`src/rtl/mnist_pkg.sv`:
```
// Shared types and defaults for the MNIST binarized classifier controller.
//   state_t   : sequencer FSM states
//   *_DEF     : default frame/class/weight/threshold parameters
//   acc_width : signed accumulator width that cannot overflow for a full frame
package mnist_pkg;

  typedef enum logic [1:0] {IDLE, LOAD, COMPUTE, DONE} state_t;

  localparam int unsigned N_PIX_DEF   = 64;
  localparam int unsigned N_CLASS_DEF = 10;
  localparam int unsigned W_W_DEF     = 4;
  localparam int unsigned THRESH_DEF  = 128;

  // Weight width plus enough headroom bits to sum n_pix weights.
  function automatic int unsigned acc_width(input int unsigned w_w, input int unsigned n_pix);
    return w_w + $clog2(n_pix + 1);
  endfunction

endpackage

```
`src/rtl/mnist_argmax_tracker.sv`:
```
// Running argmax over per-class scores.
//   clk, rst   : clock, async active-high reset
//   init       : current compare is class 0, taken unconditionally
//   cmp_en     : a class score is presented this cycle
//   score, idx : class score (signed) and its class index
//   best_idx   : index of the best class so far (registered)
//   best_score : best score so far (only with MNIST_SCORE_OUT_EN)
module mnist_argmax_tracker #(
  parameter int unsigned ACC_W = 11,
  parameter int unsigned IDX_W = 4
) (
  input  logic                    clk,
  input  logic                    rst,
  input  logic                    init,
  input  logic                    cmp_en,
  input  logic signed [ACC_W-1:0] score,
  input  logic [IDX_W-1:0]        idx,
  output logic [IDX_W-1:0]        best_idx
`ifdef MNIST_SCORE_OUT_EN
  ,
  output logic signed [ACC_W-1:0] best_score
`endif
);

  logic signed [ACC_W-1:0] best;

  // Strictly-greater replacement keeps ties on the lowest index.
  always_ff @(posedge clk or posedge rst) begin
    if (rst) begin
      best     <= '0;
      best_idx <= '0;
    end else if (cmp_en && (init || (score > best))) begin
      best     <= score;
      best_idx <= idx;
    end
  end

`ifdef MNIST_SCORE_OUT_EN
  assign best_score = best;
`endif

endmodule

```
`src/rtl/mnist_mac_sequencer.sv`:
```
// Controller for the binarized single-layer MNIST classifier.
// Loads a thresholded pixel frame, streams N_CLASS*N_PIX weights through a
// shared signed accumulator, and reports the argmax class.
//   clk, rst           : clock, async active-high reset
//   start              : begin a frame (honoured in IDLE or DONE)
//   in_valid/in_data   : pixel byte stream, in_ready high in LOAD
//   w_en/w_addr/w_data : weight read port, data returned one cycle after w_en
//   busy               : LOAD or COMPUTE
//   result_valid/class : DONE and winning class, result_ack releases to IDLE
//   result_score       : winning score, present with MNIST_SCORE_OUT_EN
module mnist_mac_sequencer
  import mnist_pkg::*;
#(
  parameter int unsigned N_PIX   = N_PIX_DEF,
  parameter int unsigned N_CLASS = N_CLASS_DEF,
  parameter int unsigned W_W     = W_W_DEF,
  parameter int unsigned THRESH  = THRESH_DEF
) (
  input  logic                                 clk,
  input  logic                                 rst,
  input  logic                                 start,
  input  logic                                 in_valid,
  input  logic [7:0]                           in_data,
  output logic                                 in_ready,
  output logic                                 w_en,
  output logic [$clog2(N_CLASS*N_PIX)-1:0]     w_addr,
  input  logic [W_W-1:0]                       w_data,
  output logic                                 busy,
  output logic                                 result_valid,
  output logic [3:0]                           result_class,
  input  logic                                 result_ack
`ifdef MNIST_SCORE_OUT_EN
  ,
  output logic signed [acc_width(W_W, N_PIX)-1:0] result_score
`endif
);

  localparam int unsigned ACC_W = acc_width(W_W, N_PIX);
  localparam int unsigned AW    = $clog2(N_CLASS * N_PIX);
  localparam int unsigned CW    = $clog2(N_PIX + 1);
  localparam int unsigned PW    = $clog2(N_PIX);

  state_t                  state;
  logic [CW-1:0]           cnt;
  logic [3:0]              cls;
  logic [N_PIX-1:0]        pix;
  logic signed [ACC_W-1:0] acc;
  logic signed [ACC_W-1:0] term;
  logic signed [ACC_W-1:0] acc_next;
  logic                    last_tap;

  // Weight returned this cycle belongs to pixel cnt-1; cnt==0 starts a class.
  always_comb begin
    term     = pix[PW'(cnt - CW'(1))] ? ACC_W'($signed(w_data)) : '0;
    acc_next = (cnt == '0) ? '0 : acc + term;
  end

  assign last_tap = (state == COMPUTE) && (cnt == CW'(N_PIX));

  // FSM, counters, pixel register, accumulator and registered outputs.
  always_ff @(posedge clk or posedge rst) begin
    if (rst) begin
      state        <= IDLE;
      in_ready     <= 1'b0;
      w_en         <= 1'b0;
      busy         <= 1'b0;
      result_valid <= 1'b0;
      w_addr       <= '0;
      cnt          <= '0;
      cls          <= '0;
      pix          <= '0;
      acc          <= '0;
    end else begin
      case (state)
        IDLE: begin
          if (start) begin
            state    <= LOAD;
            in_ready <= 1'b1;
            busy     <= 1'b1;
            cnt      <= '0;
          end
        end
        LOAD: begin
          // in_ready is constantly high here, so in_valid alone is the handshake.
          if (in_valid) begin
            pix[PW'(cnt)] <= ({1'b0, in_data} >= 9'(THRESH));
            if (cnt == CW'(N_PIX - 1)) begin
              state    <= COMPUTE;
              in_ready <= 1'b0;
              cnt      <= '0;
              cls      <= '0;
              w_en     <= 1'b1;
              w_addr   <= '0;
            end else begin
              cnt <= cnt + CW'(1);
            end
          end
        end
        COMPUTE: begin
          acc <= acc_next;
          if (cnt == CW'(N_PIX)) begin
            if (cls == 4'(N_CLASS - 1)) begin
              state        <= DONE;
              busy         <= 1'b0;
              result_valid <= 1'b1;
            end else begin
              cls    <= cls + 4'd1;
              cnt    <= '0;
              w_en   <= 1'b1;
              w_addr <= w_addr + AW'(1);
            end
          end else begin
            cnt <= cnt + CW'(1);
            if (cnt == CW'(N_PIX - 1)) w_en <= 1'b0;
            else                        w_addr <= w_addr + AW'(1);
          end
        end
        DONE: begin
          if (start) begin
            state        <= LOAD;
            result_valid <= 1'b0;
            in_ready     <= 1'b1;
            busy         <= 1'b1;
            cnt          <= '0;
          end else if (result_ack) begin
            state        <= IDLE;
            result_valid <= 1'b0;
          end
        end
        default: state <= IDLE;
      endcase
    end
  end

  mnist_argmax_tracker #(
    .ACC_W (ACC_W),
    .IDX_W (4)
  ) u_argmax (
    .clk        (clk),
    .rst        (rst),
    .init       (last_tap && (cls == 4'd0)),
    .cmp_en     (last_tap),
    .score      (acc_next),
    .idx        (cls),
    .best_idx   (result_class)
`ifdef MNIST_SCORE_OUT_EN
    ,
    .best_score (result_score)
`endif
  );

endmodule
```
`config.mk`:
```
export PLATFORM = asap7
export DESIGN_NAME = mnist_mac_sequencer
export DESIGN_NICKNAME = d
export VERILOG_FILES = /design/src/rtl/mnist_pkg.sv /design/src/rtl/mnist_argmax_tracker.sv /design/src/rtl/mnist_mac_sequencer.sv
export SDC_FILE = /design/constraint.sdc
export NUM_CORES = 1
export LEC_CHECK = 0
export BUFFER_PORTS_ARGS = -buffer_cell BUFx2_ASAP7_75t_R
export CAP_MARGIN = 20
export CORE_MARGIN = 1.2
export CORE_UTILIZATION = 57
export CORNER = TC
export CTS_BUF_LIST = BUFx16f_ASAP7_75t_R
export DETAILED_ROUTE_END_ITERATION = 8
export GPL_ROUTABILITY_DRIVEN = 0
export GPL_TIMING_DRIVEN = 0
export PLACE_DENSITY = 0.88
export SLEW_MARGIN = 0
export SYNTH_ARGS = -nofsm -noshare
export SYNTH_HDL_FRONTEND = slang
export SYNTH_SLANG_ARGS = --single-unit
```
`constraint.sdc`:
```
# times in ps, capacitances in fF
create_clock -name clk -period 860 [get_ports clk]
set_input_delay 129 -clock clk [delete_from_list [all_inputs] [get_ports clk]]
set_output_delay 129 -clock clk [all_outputs]
set_load 2 [all_outputs]
```
==> impl_metrics.ini, run 1 <==
[outcome]
status = completed

[clock_tree]
clock_sinks = 117
cts.clk_slew.worst_paths_ps = 11
clkLatencyLatePin_ps = 62
htreeDepth = 4
cts_inserted_buffers = 17
cts_tree = built
cts_hold_buf = 0
root_buffer = BUFx16f
max-clock-path-buffers = 2

[setup_path]
end_kind = flip-flop
rrSetupSlack_ps = 13
rr_startpoint = cnt[1]
cp.arrival_ps = 883
r2r-end = u_argmax.best[0]
required_ps = 896
crit_path_start_kind = flip-flop
cp_max_fo = 10
crit_type = flip-flop to flip-flop
worst-r2r-cell-count = 25

[floorplanning]
die_area_um2 = 309
start_util = 0.584
rows = 55
core_area_um2 = 225
die_w_um = 17.6
die_h_um = 17.6
pin_count = 35

[place]
port_buffers = 25
dp_cells = 1267
dp_hpwl_mm = 2.10
dp_slack_ps = -35.6
placed_area_um2 = 142

[power_and_ir_drop]
peakVddDrop_v = 0.00328
power_uw = 1020
p_leak_uw = 0.125
pwr_density_cell_nw_per_um2 = 6800

[worst_hold_path]
holdPathEnd = busy
hold_depth = 1
hold_class = flip-flop to flip-flop
hold_start = busy

[finish]
final_nets = 1204
design_area_um2 = 150
stdcell_count = 1309
n_antenna_cell = 0
drive_above_1_share = 0.334
fin_util = 0.670
area_delta_synth_final_pct = 14.8

[global_routing]
track_usage = 0.115
grt_max_degree = 54
grt_overflow_total = 0
grt_pass1_wl_mm = 4.59
grt_pass1_vias = 9161

[routing]
drt-total-wl_mm = 2.91
drc = 0
drt_iter0_drc = 269
vias = 10200
routedWlPerCell_um = 2.22
via_per_inst = 7.79
antenna_left = 0
first_pass_iters = 4

[yosys]
postSynthAreaPerCell_um2 = 0.129
async_flop_share = 1.00
yosysSeqAreaShare = 0.338
synth_ff_type = DFFASRHQNx1
yosysUniqueCellTypes = 44
synth_most_common_cell = DFFASRHQNx1
synthTopCellsByArea = DFFASRHQNx1, OR3x1, OAI21x1
yosys_warnings = 1
synthTopCellsByCount = DFFASRHQNx1, OR3x1, INVx1
yosys.area.top_type_share = 0.338
synthCells = 1014
synth.cell_area_um2 = 131
ys_ff_latch = 117
synth.largest_area_cell = DFFASRHQNx1

[sta]
slew-limit-headroom = 0.694
fmax_mhz = 1180
finalWorstSetupSlack_ps = 13.3
fin_crit_sh = 0.985
fin_crit_ps = 847
clock_skew_ps = 9.67
worst_pin_slew_ps = 98.0
finalHoldViolCount = 0
setup_violations = 0
drv_slew = 0

[job]
maxCapViolations = 0
[metal layers]
metal	GRT usage	routed length [um]	part of all wire	up-vias
M3	0.252	1550	0.53	766
M7	0	0	0	-
M2	0.263	960	0.33	5599
M4	0.0183	333	0.11	71
M5	0.0239	66	0.023	0
M1	-	-	-	3765
M6	0	0	0	0
[cell families (layout without fill, tap and decap cells)]
logic type / count (synthesis) / count (layout) / share of synthesized area
adder cells (fa/ha/maj): 7 / 7 / 0.00756
AO/OA/AOI/OAI: 287 / 287 / 0.264
XOR/XNOR: 22 / 22 / 0.0269
other: 1 / 117 / 0.000334
AND/OR/NAND/NOR: 406 / 406 / 0.280
buffers and inverters: 174 / 243 / 0.0824
flip-flops: 117 / 117 / 0.338
[where the power goes]
group | switching (uW) | internal (uW) | total, uW | leakage (uW)
registers | 22.5 | 157 | 180 | 0.0200
clock network | 88.2 | 143 | 231 | 0.0102
logic | 331 | 281 | 612 | 0.0948
[layout make-up]
class	count	area (um2)
Buffer	82	6.82
Clock buffer	17	5.45
Clock inverter	15	1.72
Fill cell	1068	74.1
Inverter	92	4.13
Multi-Input combinational cell	722	76.1
Sequential cell	117	44.4
Tap cell	110	3.21
Tie cell	117	5.12
Timing Repair Buffer	37	3.57
[through the flow]
stage / hold WS [ps] / setup TNS, ps
2_1_floorplan: 55.6 / 0
3_3_place_gp: 57.8 / -281
3_5_place_dp: 60.1 / -382
4_1_cts: 59.8 / 0
5_1_grt: 61.2 / -0.137
6_report: 59.9 / 0
[layout by cell type (no fill, tap or decap), types with 3 or more instances in the layout]
| cell type | instances |
|---|---|
| AO32x1 | 8 |
| OR2x2 | 23 |
| AOI22x1 | 3 |
| BUFx6f | 7 |
| OA211x2 | 32 |
| INVx6 | 3 |
| INVx3 | 4 |
| AND4x1 | 26 |
| OR5x1 | 4 |
| INVx4 | 5 |
| OR3x1 | 116 |
| OAI21x1 | 71 |
| AO211x2 | 9 |
| BUFx2 | 93 |
| DFFASRHQNx1 | 117 |
| BUFx16f | 17 |
| TIEHIx1 | 117 |
| AO221x1 | 3 |
| XOR2x2 | 4 |
| AND2x2 | 85 |
| AOI221x1 | 18 |
| XNOR2x2 | 18 |
| INVx2 | 4 |
| BUFx3 | 14 |
| MAJx2 | 6 |
| AO22x1 | 7 |
| NAND2x1 | 48 |
| OR4x1 | 9 |
| NOR2x1 | 56 |
| AO21x1 | 58 |
| AND3x1 | 27 |
| OA21x2 | 57 |
| INVx1 | 89 |
| AOI21x1 | 9 |
| NAND3x1 | 4 |
[sequential cells by signal, summed over array words and instances (netlist names)]
name / flops
acc: 11
busy: 1
cls: 4
cnt: 7
in_ready: 1
pix: 64
result_valid: 1
state: 2
u_argmax.best: 11
u_argmax.best_idx: 4
w_addr: 10
w_en: 1
[how the worst max path moves through the flow]
stage / slack, ps / cells after the start / end / startpoint
after global routing: -0.1 / 26 / u_argmax.best[0] / cnt[1]
final: 13 / 25 / u_argmax.best[0] / cnt[1]
after global placement: -29 / 27 / u_argmax.best[8] / cnt[1]
after CTS: 0.8 / 27 / u_argmax.best[8] / cnt[1]
after floorplan: 28 / 27 / u_argmax.best[0] / cnt[1]
after detailed placement: -36 / 27 / u_argmax.best[3] / cnt[1]
[what timing repair did]
item                                   4_1_cts  5_1_grt
pin swaps                                    3        4
setup endpoints to repair                   15       10
setup buffers                                4        6
gates resized for setup                      4        4
endpoints found under the hold margin        0        0
[worst max-delay path, cell delays in order (launching register included)]
cell and delay, ps:
DFFASRHQNx1 72, BUFx3 30, NAND2x2 26, XNOR2x2 49
OR3x1 32, AO33x2 39, OA211x2 46, AO21x1 29
BUFx6f 22, BUFx4f 26, NAND2x2 21, FAx1 25
INVx1 21, MAJx2 28, AND3x2 34, OA31x2 36
AOI211x1 18, OR3x1 41, AO221x1 32, OA211x2 31
OR4x1 41, BUFx6f 23, AO32x1 33, BUFx6f 23
BUFx12f 22, OAI21x1 14
(Power assumes the default switching activity.)
==> run 2: changes to the inputs <==
Settings changed: CORE_MARGIN 1.2 to 1, CORE_UTILIZATION 57 to 63, PLACE_DENSITY 0.88 to 0.92.
Clock period 860 ps to 805 ps, I/O delays scaled along.
==> run 2 against run 1 <==
Against the previous run:
- the run now ends with negative setup slack unresolved
- cell count increased by 0.99%
- core utilization increased by 7.5 points
- hold slack got worse by 2.6 ps
- critical path depth increased by 2
- sequential power increased by 7%
- non-clock buffer count increased by 17
- total power increased by 15%
- via count increased by 5.2%
- fmax increased by 4.8%
- first-iteration DRC count increased by 20%
- largest cell class unchanged
- largest power group unchanged
==> impl_metrics.ini, run 2 (same netlist as run 1, synthesis figures left out) <==
[routing]
antenna_left = 0
vias = 10700
routedWlPerCell_um = 2.30
via_per_inst = 8.12
drc = 0
drt_iter0_drc = 324
first_pass_iters = 4
drt-total-wl_mm = 3.05

[floorplanning]
die_h_um = 16.4
pin_count = 35
rows = 53
start_util = 0.638
core_area_um2 = 206
die_w_um = 16.4
die_area_um2 = 270

[finish]
design_area_um2 = 153
reg_top3 = pix (64), acc (11), u_argmax.best (11)
regMostFlops = pix
fillers = 897
largest_reg_flops = 64
mostFrequentLayoutCells = DFFASRHQNx1, TIEHIx1, OR3x1
final_nets = 1221
area_delta_synth_final_pct = 16.9
drive_above_1_share = 0.347
stdcell_count = 1322
fin_util = 0.745
n_antenna_cell = 0

[clock_tree]
cts_hold_buf = 0
clock_sinks = 117
max-clock-path-buffers = 2
cts_inserted_buffers = 17
root_buffer = BUFx16f
cts.clk_slew.worst_paths_ps = 11
clkLatencyLatePin_ps = 64
cts_tree = built
htreeDepth = 4

[sta]
rsz0062_at_grt = true
worst_pin_slew_ps = 107
fin_crit_sh = 1.00
drv_slew = 0
setup_violations = 3
hold_slack_ps = 57.3
fin_crit_ps = 808
fmax_mhz = 1240
finalWorstSetupSlack_ps = -3.11
clock_skew_ps = 10.5
finalHoldViolCount = 0
slew-limit-headroom = 0.666

[place]
dp_slack_ps = -64.3
dp_hpwl_mm = 2.08
placed_area_um2 = 143
dp_cells = 1263
port_buffers = 25

[outcome]
status = complete, but fails checks
violations = negative setup slack

[setup_path]
cp.arrival_ps = 848
required_ps = 845
end_kind = flip-flop
cp_max_fo = 10
crit_path_start_kind = flip-flop
crit_type = flip-flop to flip-flop

[global_routing]
track_usage = 0.134
grt_max_degree = 47
grt_pass1_wl_mm = 4.65
grt_pass1_vias = 9226
grt_overflow_total = 0

[power_and_ir_drop]
peakVddDrop_v = 0.00322
combPwrFrac = 0.625
power.switching_uw = 494
switching_share = 0.421
pwr_density_cell_nw_per_um2 = 7660
p_seq_frac = 0.163
pwr-share-clk = 0.212
p_int_uw = 679
p_leak_uw = 0.132

[job]
maxCapViolations = 0

[worst_hold_path]
hold_class = flip-flop to flip-flop
-- run 2: cell types whose count changed in the layout (fill, tap and decap cells not counted), sizes merged --
cell / previous run / this run
CKINVDC: 2 / 0
BUF: 136 / 153
INV: 105 / 107
-- run 2: critical path: stages, from the launching register on --
cell and delay (ps):
DFFASRHQNx1 59, BUFx6f 26, BUFx12f 22, BUFx3 29, AND2x2 26, AO21x1 23
AO21x1 24, OAI21x1 13, OA33x2 33, AO21x1 25, BUFx6f 21, BUFx12f 19
NAND2x2 13, FAx1 33, INVx1 22, MAJx2 36, AND3x4 30, OR3x1 31
AO32x2 46, OR3x1 37, BUFx3 22, NAND2x1 11, AND4x1 36, AO32x2 42
AO32x1 34, BUFx6f 24, BUFx6f 19, OA21x2 20
-- run 2: what timing repair did --
item	CTS	global route
cloned	1	2
resized for setup	13	22
pin swaps	7	20
setup buffers	11	16
endpoints found under the setup margin	15	15
-- run 2: metrics by stage --
| stage | TNS (ps) | power, uW |
|---|---|---|
| finish | -4.36 | 1170 |
| global route | -140 | 1200 |
| CTS | 0 | 1110 |
| detailed placement | -803 | 838 |
| global placement | -732 | 830 |
| floorplan | -112 | 766 |
-- run 2: path summary, 6_finish.rpt --
| kind | from | endpoint | slack, ps | depth (start not counted) |
|---|---|---|---|---|
| max | cnt[1] | u_argmax.best_idx[3] | -3 | 27 |
| min | result_valid | result_valid | 57 | 1 |
| max reg2reg | cnt[1] | u_argmax.best_idx[3] | -3 | 27 |
| min reg2reg | result_valid | result_valid | 57 | 1 |
| max in group asynchronous | rst | pix[7] | 614 | 3 |
| min in group asynchronous | rst | acc[3] | 85 | 2 |
-- run 2: layout make-up --
cell class | count | area, um2 | share of cell area
multi-input combinational | 722 | 76.4 | 0.499
sequential | 117 | 44.4 | 0.289
buffer | 79 | 7.51 | 0.0490
timing repair buffer | 57 | 5.85 | 0.0382
clock buffer | 17 | 5.45 | 0.0356
tie | 117 | 5.12 | 0.0334
inverter | 92 | 4.11 | 0.0268
tap | 106 | 3.09 | 0.0202
clock inverter | 15 | 1.33 | 0.00866
-- run 2: layer usage --
metal	up-vias	global-route usage	wire, um	part of all wire
M1	3799	-	-	-
M2	5816	0.321	959	0.31
M3	1027	0.283	1590	0.52
M4	88	0.0253	429	0.14
M5	2	0.0262	66	0.022
M6	2	0	0	0
M7	-	0	0	0
-- run 2: power by group through the flow --
stage               registers (uW)  clock network [uW]  logic (uW)
floorplan                      192                   0         574
global placement               195                   0         635
detailed placement             194                   0         644
CTS                            191                 248         672
global route                   193                 255         753
finish                         192                 248         733
==> run 3: changes to the inputs <==
Settings changed: CORE_UTILIZATION 63 to 54, PLACE_DENSITY 0.92 to 0.82.
==> run 3 against run 2 <==
Against the previous run:
- the flow now finishes without violations
- register-to-register slack improved by 8 ps
- fmax grew 0.95%
- die area up 15%
- clock-buffer cell count stayed put
- worst setup slack better by 7.6 ps
- wire length is 3.8% lower
- clock power hardly changed
- first-iteration DRC count is 48% lower
- critical path depth decreased by 2
==> impl_metrics.ini, run 3 (same netlist as run 1, synthesis figures left out) <==
[routing]
antenna_left = 0
drc = 0
wl_m3_mm = 1.56
first_pass_iters = 4
drt-total-wl_mm = 2.93
vias = 10300
drt_iter0_drc = 168
routedWlPerCell_um = 2.21
dr_wl_m4_um = 335
m2_length_um = 992
via_per_inst = 7.77

[place]
port_buffers = 25
dp_slack_ps = -73.4
dp_hpwl_mm = 2.09
placed_area_um2 = 143
dp_cells = 1271

[floorplanning]
start_util = 0.548
die_w_um = 17.6
pin_count = 35
core_area_um2 = 239
rows = 57
die_area_um2 = 309
die_h_um = 17.6

[finish]
largest_reg_flops = 64
design_area_um2 = 153
regMostFlops = pix
mostFrequentLayoutCells = DFFASRHQNx1, TIEHIx1, OR3x1
final_nets = 1218
reg_top3 = pix (64), acc (11), u_argmax.best (11)
fin_util = 0.639
stdcell_count = 1327
drive_above_1_share = 0.350
area_delta_synth_final_pct = 16.6
n_antenna_cell = 0

[setup_path]
cp.arrival_ps = 841
cpMostUsedCell = BUFx6f
end_kind = flip-flop
required_ps = 846
critPathSlowestCell = DFFASRHQNx1
cpPeakStageDelay_ps = 75
crit_type = flip-flop to flip-flop
crit_path_start_kind = flip-flop
cp_max_fo = 7

[power_and_ir_drop]
p_seq_frac = 0.166
peakVddDrop_v = 0.00439
combPwrFrac = 0.619
p_leak_uw = 0.129
switching_share = 0.422
pwr_density_cell_nw_per_um2 = 7560
p_int_uw = 667
pwr-share-clk = 0.215
power.switching_uw = 488

[clock_tree]
cts_inserted_buffers = 17
clock_sinks = 117
cts_tree = built
htreeDepth = 4
max-clock-path-buffers = 2
cts.clk_slew.worst_paths_ps = 12
root_buffer = BUFx16f
cts_hold_buf = 0
clkLatencyLatePin_ps = 62

[sta]
finalWorstSetupSlack_ps = 4.48
setup_violations = 0
finalSetupTns_ps = 0
worst_pin_slew_ps = 131
slew-limit-headroom = 0.591
fmax_mhz = 1250
fin_crit_sh = 0.994
drv_slew = 0
finalHoldViolCount = 0
fin_crit_ps = 801
rsz0062_at_grt = true
clock_skew_ps = 7.78

[job]
maxCapViolations = 0

[global_routing]
grt_max_degree = 56
grt_pass1_wl_mm = 4.52
grt_overflow_total = 0
grt_pass1_vias = 8904
track_usage = 0.114

[worst_hold_path]
hold_class = flip-flop to flip-flop

[outcome]
status = completed
[run 3: cell count changes in the layout (fill, tap and decap cells not counted), sizes merged]
cell / change
BUF: -3
CKINVDC: +1
INV: -1
[run 3: area by class of cell]
| class | count | area, um2 |
|---|---|---|
| clock inverter | 15 | 1.53 |
| buffer | 78 | 7.01 |
| inverter | 92 | 4.14 |
| tap | 114 | 3.32 |
| timing repair buffer | 55 | 5.37 |
| tie | 117 | 5.12 |
| sequential | 117 | 44.4 |
| fill | 1137 | 86.5 |
| multi-input combinational | 722 | 76.6 |
| clock buffer | 17 | 5.45 |
[run 3: repair_timing]
action	4_1_cts	5_1_grt
gates cloned	1	2
setup endpoints to repair	15	15
gates resized for setup	11	15
pin swaps	9	19
setup buffers	15	10
[run 3: final timing paths]
path	start	endpoint	slack, ps	cells after the start
setup reg to reg	cnt[1]	u_argmax.best_idx[1]	4	25
hold / removal	result_valid	result_valid	58	1
min in group asynchronous	rst	acc[3]	73	2
max in group asynchronous	rst	w_addr[4]	644	3
hold reg to reg	result_valid	result_valid	58	1
setup / recovery	cnt[1]	u_argmax.best_idx[1]	4	25
[run 3: critical path, delay by kind of cell (launching register included)]
kind / cells / cell delay, ps
AND/OR/NAND/NOR: 7 / 172
flip-flops: 1 / 75
buffers and inverters: 7 / 161
AO/OA/AOI/OAI: 9 / 304
adder cells (fa/ha/maj): 2 / 57
[run 3: routing by layer]
| layer | track usage | vias to the layer above |
|---|---|---|
| M5 | 0.0175 | 2 |
| M2 | 0.263 | 5690 |
| M6 | 0 | 0 |
| M4 | 0.0253 | 47 |
| M3 | 0.247 | 782 |
| M7 | 0 | - |
| M1 | - | 3792 |
[run 3: power groups by stage]
stage          Clock, uW  Sequential, uW  Combinational, uW
2_1_floorplan          0             192                574
3_3_place_gp           0             195                639
3_5_place_dp           0             195                647
4_1_cts              249             192                681
5_1_grt              255             193                736
6_report             248             192                715
[run 3: per-stage QoR]
step	power [uW]	hold slack, ps
detailed placement	841	57.1
floorplan	766	55.6
global placement	834	58.2
finish	1160	57.8
global route	1190	60.3
CTS	1120	58.0
